[config.mk]
export PLATFORM = asap7
export DESIGN_NAME = parking_gate_arbiter_flat
export DESIGN_NICKNAME = d
export VERILOG_FILES = /design/src/rtl/parking_gate_if.sv /design/src/rtl/parking_gate_arbiter.sv /design/src/flat_wrapper.sv
export SDC_FILE = /design/constraint.sdc
export NUM_CORES = 1
export LEC_CHECK = 0
export BUFFER_PORTS_ARGS = -buffer_cell BUFx2_ASAP7_75t_R
export CAP_MARGIN = 5
export CORE_MARGIN = 1
export CORE_UTILIZATION = 25
export CORNER = BC
export CTS_CLUSTER_SIZE = 28
export DETAILED_ROUTE_END_ITERATION = 7
export HOLD_SLACK_MARGIN = 10.0
export PLACE_DENSITY = 0.44
export SYNTH_ARGS = -nofsm -noshare
export SYNTH_HDL_FRONTEND = slang
export SYNTH_SLANG_ARGS = --single-unit
[constraint.sdc]
# times in ps, capacitances in fF
create_clock -name clk -period 300 [get_ports clk]
set_input_delay 60 -clock clk [delete_from_list [all_inputs] [get_ports clk]]
set_output_delay 60 -clock clk [all_outputs]
set_load 3 [all_outputs]
[src/rtl/parking_gate_if.sv]
// Request/status bundle between the gate sensors, the occupancy counter and the
// gate arbiter. Requests are one-cycle pulses; inc/dec/deny/timeout are one-cycle strobes.
interface parking_gate_if #(
   parameter int COUNT_W = 3
);
   logic               entry_req;
   logic               exit_req;
   logic               car_clear;
   logic [COUNT_W-1:0] count;
   logic               gate_open;
   logic               inc;
   logic               dec;
   logic               deny_in;
   logic               deny_out;
   logic               timeout;
   logic               full;

   // Handshake: no valid/ready pair. A request pulse is always accepted (latched into a
   // single-depth pending flag); each strobe is high for exactly one cycle and needs no ack.
   modport master (
      output entry_req, exit_req, car_clear, count,
      input  gate_open, inc, dec, deny_in, deny_out, timeout, full
   );

   modport slave (
      input  entry_req, exit_req, car_clear, count,
      output gate_open, inc, dec, deny_in, deny_out, timeout, full
   );
endinterface

[src/rtl/parking_gate_arbiter.sv]
// Single-lane barrier arbiter: round-robins entry/exit requests over one gate, enforces
// capacity, aborts stuck passages and issues the only inc/dec strobes to the counter.
module parking_gate_arbiter #(
   parameter int COUNT_W      = 3,
   parameter int CAPACITY     = 7,
   parameter int OPEN_CYCLES  = 12000000,
   parameter int GUARD_CYCLES = 6000000
) (
   input  logic              clk,
   input  logic              rst,
   parking_gate_if.slave     bus,
   output logic [1:0]        state_dbg
);

   localparam logic [1:0] S_IDLE   = 2'd0;
   localparam logic [1:0] S_OPEN   = 2'd1;
   localparam logic [1:0] S_COMMIT = 2'd2;
   localparam logic [1:0] S_GUARD  = 2'd3;

   localparam logic DIR_IN  = 1'b1;
   localparam logic DIR_OUT = 1'b0;

   localparam int T_MAX = (OPEN_CYCLES > GUARD_CYCLES) ? OPEN_CYCLES : GUARD_CYCLES;
   localparam int TW    = $clog2(T_MAX + 1);

   localparam logic [TW-1:0]      OPEN_LAST  = TW'(OPEN_CYCLES - 1);
   localparam logic [TW-1:0]      GUARD_LAST = TW'(GUARD_CYCLES - 1);
   localparam logic [COUNT_W-1:0] CAP_C      = COUNT_W'(CAPACITY);

   logic [1:0]    state, next_state;
   logic [TW-1:0] timer, timer_n;
   logic          dir, last_served;
   logic          pend_in, pend_out;
   logic          deny_in_q, deny_out_q, timeout_q;

   logic el_in, el_out;
   logic grant, grant_dir;
   logic clr_in, clr_out;
   logic deny_in_n, deny_out_n, timeout_n;

   always_comb begin
      el_in      = pend_in && (bus.count < CAP_C);
      el_out     = pend_out && (bus.count != '0);
      grant      = 1'b0;
      grant_dir  = DIR_OUT;
      clr_in     = 1'b0;
      clr_out    = 1'b0;
      deny_in_n  = 1'b0;
      deny_out_n = 1'b0;
      timeout_n  = 1'b0;
      next_state = state;
      timer_n    = timer;

      case (state)
         S_IDLE: begin
            if (el_in && el_out) begin
               grant     = 1'b1;
               grant_dir = ~last_served;
            end else if (el_in) begin
               grant     = 1'b1;
               grant_dir = DIR_IN;
            end else if (el_out) begin
               grant     = 1'b1;
               grant_dir = DIR_OUT;
            end else if (pend_in) begin
               // pend_in without el_in means the lot is full and nobody can leave
               clr_in    = 1'b1;
               deny_in_n = 1'b1;
            end else if (pend_out) begin
               clr_out    = 1'b1;
               deny_out_n = 1'b1;
            end
            if (grant) begin
               next_state = S_OPEN;
               timer_n    = '0;
            end
         end
         S_OPEN: begin
            if (bus.car_clear) begin
               next_state = S_COMMIT;
               timer_n    = '0;
            end else if (timer == OPEN_LAST) begin
               timeout_n  = 1'b1;
               clr_in     = (dir == DIR_IN);
               clr_out    = (dir == DIR_OUT);
               next_state = S_GUARD;
               timer_n    = '0;
            end else begin
               timer_n = timer + TW'(1);
            end
         end
         S_COMMIT: begin
            clr_in     = (dir == DIR_IN);
            clr_out    = (dir == DIR_OUT);
            next_state = S_GUARD;
            timer_n    = '0;
         end
         S_GUARD: begin
            if (timer == GUARD_LAST) begin
               next_state = S_IDLE;
               timer_n    = '0;
            end else begin
               timer_n = timer + TW'(1);
            end
         end
         default: begin
            next_state = S_IDLE;
            timer_n    = '0;
         end
      endcase
   end

   always_ff @(posedge clk) begin
      if (rst) begin
         state       <= S_IDLE;
         timer       <= '0;
         dir         <= DIR_OUT;
         last_served <= DIR_OUT;
         pend_in     <= 1'b0;
         pend_out    <= 1'b0;
         deny_in_q   <= 1'b0;
         deny_out_q  <= 1'b0;
         timeout_q   <= 1'b0;
      end else begin
         state      <= next_state;
         timer      <= timer_n;
         deny_in_q  <= deny_in_n;
         deny_out_q <= deny_out_n;
         timeout_q  <= timeout_n;
         if (grant) begin
            dir         <= grant_dir;
            last_served <= grant_dir;
         end
         // a new request in the same cycle as a clear keeps the flag set
         pend_in  <= bus.entry_req | (pend_in & ~clr_in);
         pend_out <= bus.exit_req | (pend_out & ~clr_out);
      end
   end

   assign bus.gate_open = (state == S_OPEN);
   assign bus.inc       = (state == S_COMMIT) && (dir == DIR_IN);
   assign bus.dec       = (state == S_COMMIT) && (dir == DIR_OUT);
   assign bus.deny_in   = deny_in_q;
   assign bus.deny_out  = deny_out_q;
   assign bus.timeout   = timeout_q;
   assign bus.full      = (bus.count >= CAP_C);
   assign state_dbg     = state;

endmodule

[src/flat_wrapper.sv]
// flat-port wrapper written by rule: the top's interface ports become plain ports
module parking_gate_arbiter_flat 
#(
   parameter int COUNT_W      = 3,
   parameter int CAPACITY     = 7,
   parameter int OPEN_CYCLES  = 12000000,
   parameter int GUARD_CYCLES = 6000000
)
  (clk, rst, state_dbg, bus_entry_req, bus_exit_req, bus_car_clear, bus_count, bus_gate_open, bus_inc, bus_dec, bus_deny_in, bus_deny_out, bus_timeout, bus_full);
  parking_gate_if #(.COUNT_W(COUNT_W)) bus_i ();
  input  logic clk;
  input  logic rst;
  output logic [1:0] state_dbg;
  input wire logic [$bits(bus_i.entry_req)-1:0] bus_entry_req;
  input wire logic [$bits(bus_i.exit_req)-1:0] bus_exit_req;
  input wire logic [$bits(bus_i.car_clear)-1:0] bus_car_clear;
  input wire logic [$bits(bus_i.count)-1:0] bus_count;
  output wire logic [$bits(bus_i.gate_open)-1:0] bus_gate_open;
  output wire logic [$bits(bus_i.inc)-1:0] bus_inc;
  output wire logic [$bits(bus_i.dec)-1:0] bus_dec;
  output wire logic [$bits(bus_i.deny_in)-1:0] bus_deny_in;
  output wire logic [$bits(bus_i.deny_out)-1:0] bus_deny_out;
  output wire logic [$bits(bus_i.timeout)-1:0] bus_timeout;
  output wire logic [$bits(bus_i.full)-1:0] bus_full;
  assign bus_i.entry_req = bus_entry_req;
  assign bus_i.exit_req = bus_exit_req;
  assign bus_i.car_clear = bus_car_clear;
  assign bus_i.count = bus_count;
  assign bus_gate_open = bus_i.gate_open;
  assign bus_inc = bus_i.inc;
  assign bus_dec = bus_i.dec;
  assign bus_deny_in = bus_i.deny_in;
  assign bus_deny_out = bus_i.deny_out;
  assign bus_timeout = bus_i.timeout;
  assign bus_full = bus_i.full;
  parking_gate_arbiter #(.COUNT_W(COUNT_W), .CAPACITY(CAPACITY), .OPEN_CYCLES(OPEN_CYCLES), .GUARD_CYCLES(GUARD_CYCLES)) u_core (.clk(clk), .rst(rst), .bus(bus_i), .state_dbg(state_dbg));
endmodule
After elaboration in Yosys (flattened, before gate mapping)
Index checks and enable logic that the tools add are counted.
{ "word_totals": {"input_bits": 8, "latch_bits": 0, "wordCells": 72, "out_inout_bits": 9, "memories": 0, "rom_bits": 0, "ramBits": 0, "reg_bits": 32} }
{ "classes": {"n_mux": 34, "n_div": 0, "n_addsub": 1, "n_eq_ne": 8, "magnitude_cmp": 2, "reduce_logical": 10, "bitwise": 9, "shift": 0, "n_mul": 0} }
{ "op_table": {"columns": ["operator", "count"], "rows": [
  ["24-bit 2-to-1 mux", 4],
  ["24-bit one-hot mux with 4 select lines", 1],
  ["24-bit by 1-bit adder with 24-bit output (second input constant)", 1],
  ["24-bit by 23-bit == test with 1-bit output (second input constant)", 1],
  ["24-bit == test (second input constant)", 1],
  ["1-bit 2-to-1 mux", 22],
  ["2-bit 2-to-1 mux", 4],
  ["2-bit one-hot mux with 4 select lines", 1],
  ["1-bit one-hot mux with 3 select lines", 2],
  ["1-bit logical AND", 5],
  ["1-bit NOT", 5],
  ["2-bit == test (second input constant)", 2],
  ["2-bit by 1-bit != test with 1-bit output (second input constant)", 2],
  ["3-bit greater-or-equal comparator (second input constant)", 1],
  ["3-bit less-than comparator (second input constant)", 1],
  ["3-bit by 2-bit != test with 1-bit output (second input constant)", 1],
  ["3-bit AND reduction", 1],
  ["3-bit nonzero test", 1],
  ["3-bit OR reduction", 1],
  ["1-bit bitwise AND", 2],
  ["2-bit by 1-bit == test with 1-bit output (second input constant)", 1],
  ["2-bit logical NOT", 1],
  ["1-bit bitwise OR", 2],
  ["2-bit OR reduction", 1]
]} }

Longest topological paths before layout
{ "depth": {"word_depth": 9, "depth_mapped": 8, "mapped_depth_nobuf": 6} }

Worst setup path before layout
No wires, ideal clock.
{ "synth_path": {"path_type": "reg2reg", "startpoint": "register u_core.timer[1]", "endpoint": "register u_core.timer[20]", "setup_slack_ps": 49.8, "path_stages_with_launch": 9, "synth_period_minus_slack_ps": 250.2, "arrival_ps": 235.1, "cell_sequence": "DFFHQNx1 OR4x1 BUFx6f OR3x1 BUFx6f OR5x1 OR2x2 XOR2x2 AND2x2"} }
{ "synth_between": {"elab_chain_len": 4} }
{ "synth_lines": {"columns": ["element", "line_no", "rtl"], "rows": [
  ["start, declared", "parking_gate_arbiter.sv:31", "logic [TW-1:0] timer, timer_n;"],
  ["start signal, assigned", "parking_gate_arbiter.sv:126", "timer <= timer_n;"],
  ["24-bit by 1-bit adder with 24-bit output or 24-bit == test (tied branches)", "parking_gate_arbiter.sv:89, parking_gate_arbiter.sv:103, parking_gate_arbiter.sv:82", null],
  ["24-bit 2-to-1 mux", "parking_gate_arbiter.sv:82", "end else if (timer == OPEN_LAST) begin"],
  ["24-bit 2-to-1 mux", "parking_gate_arbiter.sv:79", "if (bus.car_clear) begin"],
  ["24-bit one-hot mux with 4 select lines *", "parking_gate_arbiter.sv:54", "case (state)"]
]} }
Every way passes the cells marked *; elsewhere a longest branch is shown, timed or not.
A chain may end at the register's enable or synchronous reset.

Worst setup path in the final report
{ "layout_path": {"startpoint": "register u_core.timer[0]", "endpoint": "register u_core.timer[20]"} }
Same word-level chain as after synthesis.

==> out/metrics.csv <==
metric;value;unit
synth_cell_types;27;
vdd_ir_drop_max;0.00362;V
wl_m2;258;um
wire_per_inst;1.65;um
power.share.clock;34.0;%
crit_slowest_cell;DFFHQNx1;
synth-xor-area-share;1.73;%
hold_depth;2;
num_io_pins;17;
routed-wl-m3;243;um
fin_skew;3.66;ps
grt_pass1_wl;884;um
coreArea;107;um^2
synth_comb_area_leader;simple AND/OR/NAND/NOR gates;
synth.top_cell.area_share;33.6;%
placed_area;30.5;um^2
ys_ff_latch;32;
gp_congestion;0.530;
yosys_warnings;1;
grt_pass1_vias;1864;
dieArea;157;um^2
clk_path_buf_depth;2;
synth_area;27.8;um^2
rows;38;
track_usage;4.25;%
dp_hpwl;399;um
setup_viol;0;
p_int;274;uW
p_total;388;uW
slew_viol_final;0;
yosysMostFrequentCell;DFFHQNx1;
numCtsBuffers;5;
finalSetupTns;0;ps
seqPwrFrac;45.1;%
synthCells;232;
synthToLayoutAreaGrowth;13.3;%
cts_setup_buffers;0;
fin_util;29.3;%
cap_viol_max_count;0;
synthArstFlopShare;0;%
p_per_area;12300;nW/um^2
stdcell_area;31.5;um^2
path_clk_slew;23;ps
cts-hold-fix-buffers;0;
start_util;25.8;%
grt_use_m4;1.41;%
crit_required;330;ps
fillers;508;
clkLatencyLatePin;38;ps
rsz0062_at_grt;false;
drt_iter0_drc;39;
routed_wl;535;um
htreeDepth;2;
arrival;279;ps
power.switching;114;uW
synth-compound-area-share;18.2;%
postSynthAreaPerCell;0.120;um^2
power_leakage;0.0186;uW
yosys.area_share.simple;37.7;%
drt_pass1_iterations;3;
hold_class;input port to register;
relSlewSlack;81.9;%
yosys_most_used_dff;DFFHQNx1;
detail-route-antenna-nets;0;
fp.dieW;12.5;um
worstPathCellList;OR4x1 -> BUFx3 -> OR3x1 -> OR5x1 -> OR2x2 -> XOR2x2 -> AND2x2;
reg2reg_depth;7;
tightest_slew;58.0;ps
use_m2;10.4;%
start_kind;register;
grt-ovfl-total;0;
drive_gt1_share;25.0;%
synthesis.nets;240;
dr_wl_m4;24;um
diodes;0;
status;complete, no violations;
cts_tree;done;
clock_sinks;32;
cts-root-buf;BUFx2;
cts_resized;0;
synth_area_leader_cell;DFFHQNx1;
hold_viol;0;
crit_path_max_incr_delay;50;ps
synthTopCellsByCount;DFFHQNx1 (32), INVx1 (26), NAND2x1 (23), OR3x1 (23);
critical_path_class;register to register;
final_net_count;255;
portBuffers;16;
ys_top_cells_by_area;DFFHQNx1 (34%), NAND2x1 (7.2%), OR3x1 (7.2%);
combPwrFrac;20.9;%
yosysSeqAreaShare;33.6;%
drcViolationCount;0;
switching_share;29.4;%
setup.worst_path.end_class;register;
synthAdderAreaFrac;0;%
timing.fmax;4010;MHz
post-route-min-period;249;ps
grt_use_m3;7.87;%
grt_max_degree;15;
critPathMaxFanout;8;
via_per_inst;6.10;
vias;1976;
die_h;12.5;um
grt_most_used_layer;M2;
period_share;83.1;%
-- per-layer routing --
| layer | vias up | share of wire, % |
|---|---|---|
| M1 | 837 | - |
| M2 | 1069 | 48 |
| M3 | 61 | 45 |
| M4 | 9 | 4.5 |
| M5 | 0 | 1.5 |
| M6 | 0 | 0 |
| M7 | - | 0 |
-- kinds of logic (layout without fill, tap and decap cells) --
group	after synthesis	count (layout)
compound gates	44	44
xor+xnor	3	3
buf+inv	41	57
flops	32	32
simple gates	112	112
-- metrics by stage --
| stage | cells | hold WS [ps] | worst slack (ps) |
|---|---|---|---|
| after floorplan | 232 | 40.5 | 49.8 |
| after global placement | 316 | 43.8 | 45.7 |
| after detailed placement | 316 | 44.1 | 43.1 |
| after CTS | 324 | 34.0 | 51.1 |
| after global routing | 324 | 32.3 | 43.5 |
| final | 324 | 35.1 | 50.8 |
-- cell type report --
type / count / area (um^2) / area share (%)
clock buffers: 8 / 0.948 / 3.01
inverters: 26 / 1.14 / 3.61
multi-input cells: 159 / 16.0 / 50.9
flip-flops and latches: 32 / 9.33 / 29.6
well taps: 76 / 2.22 / 7.04
repair buffers: 23 / 1.84 / 5.84
-- power by group through the flow --
stage,Clock (uW),Sequential (uW),Combinational (uW)
CTS,135,175,81.6
floorplan,0,177,70.9
detailed placement,0,182,81.1
global placement,0,182,81.8
global route,140,176,84.8
finish,132,175,81.0
-- final timing paths --
kind                                 start                       endpoint  slack, ps
max           u_core.timer[0]$_SDFFE_PP0P_  u_core.timer[20]$_SDFFE_PP0P_         51
min                           bus_exit_req     u_core.pend_out$_SDFF_PP0_         35
max reg2reg   u_core.timer[0]$_SDFFE_PP0P_  u_core.timer[20]$_SDFFE_PP0P_         51
min reg2reg  u_core.timer[15]$_SDFFE_PP0P_  u_core.timer[15]$_SDFFE_PP0P_         45
-- worst max-delay path, delay by kind of cell (launching register included) --
family,cells,cell delay [ps]
xor+xnor,1,25
buf+inv,1,20
flops,1,50
simple gates,5,145
-- sequential cells by signal, summed over array words and instances (netlist names) --
register / flops
u_core.bus.deny_out: 1
u_core.bus.timeout: 1
u_core.pend_out: 1
u_core.timer: 24
u_core.state_dbg: 2
u_core.bus.deny_in: 1
u_core.last_served: 1
u_core.pend_in: 1
-- cells in the final DEF (no fill, tap or decap), types with 3 or more instances in the layout --
master,synthesis,final
AO21x1,14,14
OAI21x1,7,7
AND3x1,14,14
DFFHQNx1,32,32
AND2x2,7,7
OA21x2,5,5
XOR2x2,3,3
NAND2x1,23,23
AOI21x1,11,11
INVx1,26,26
OR2x2,11,11
OR3x1,23,23
OR4x1,14,14
OR5x1,10,10
BUFx2,9,21
BUFx3,4,6
NOR2x1,6,6
No activity file was read; power rests on OpenSTA's default activity.
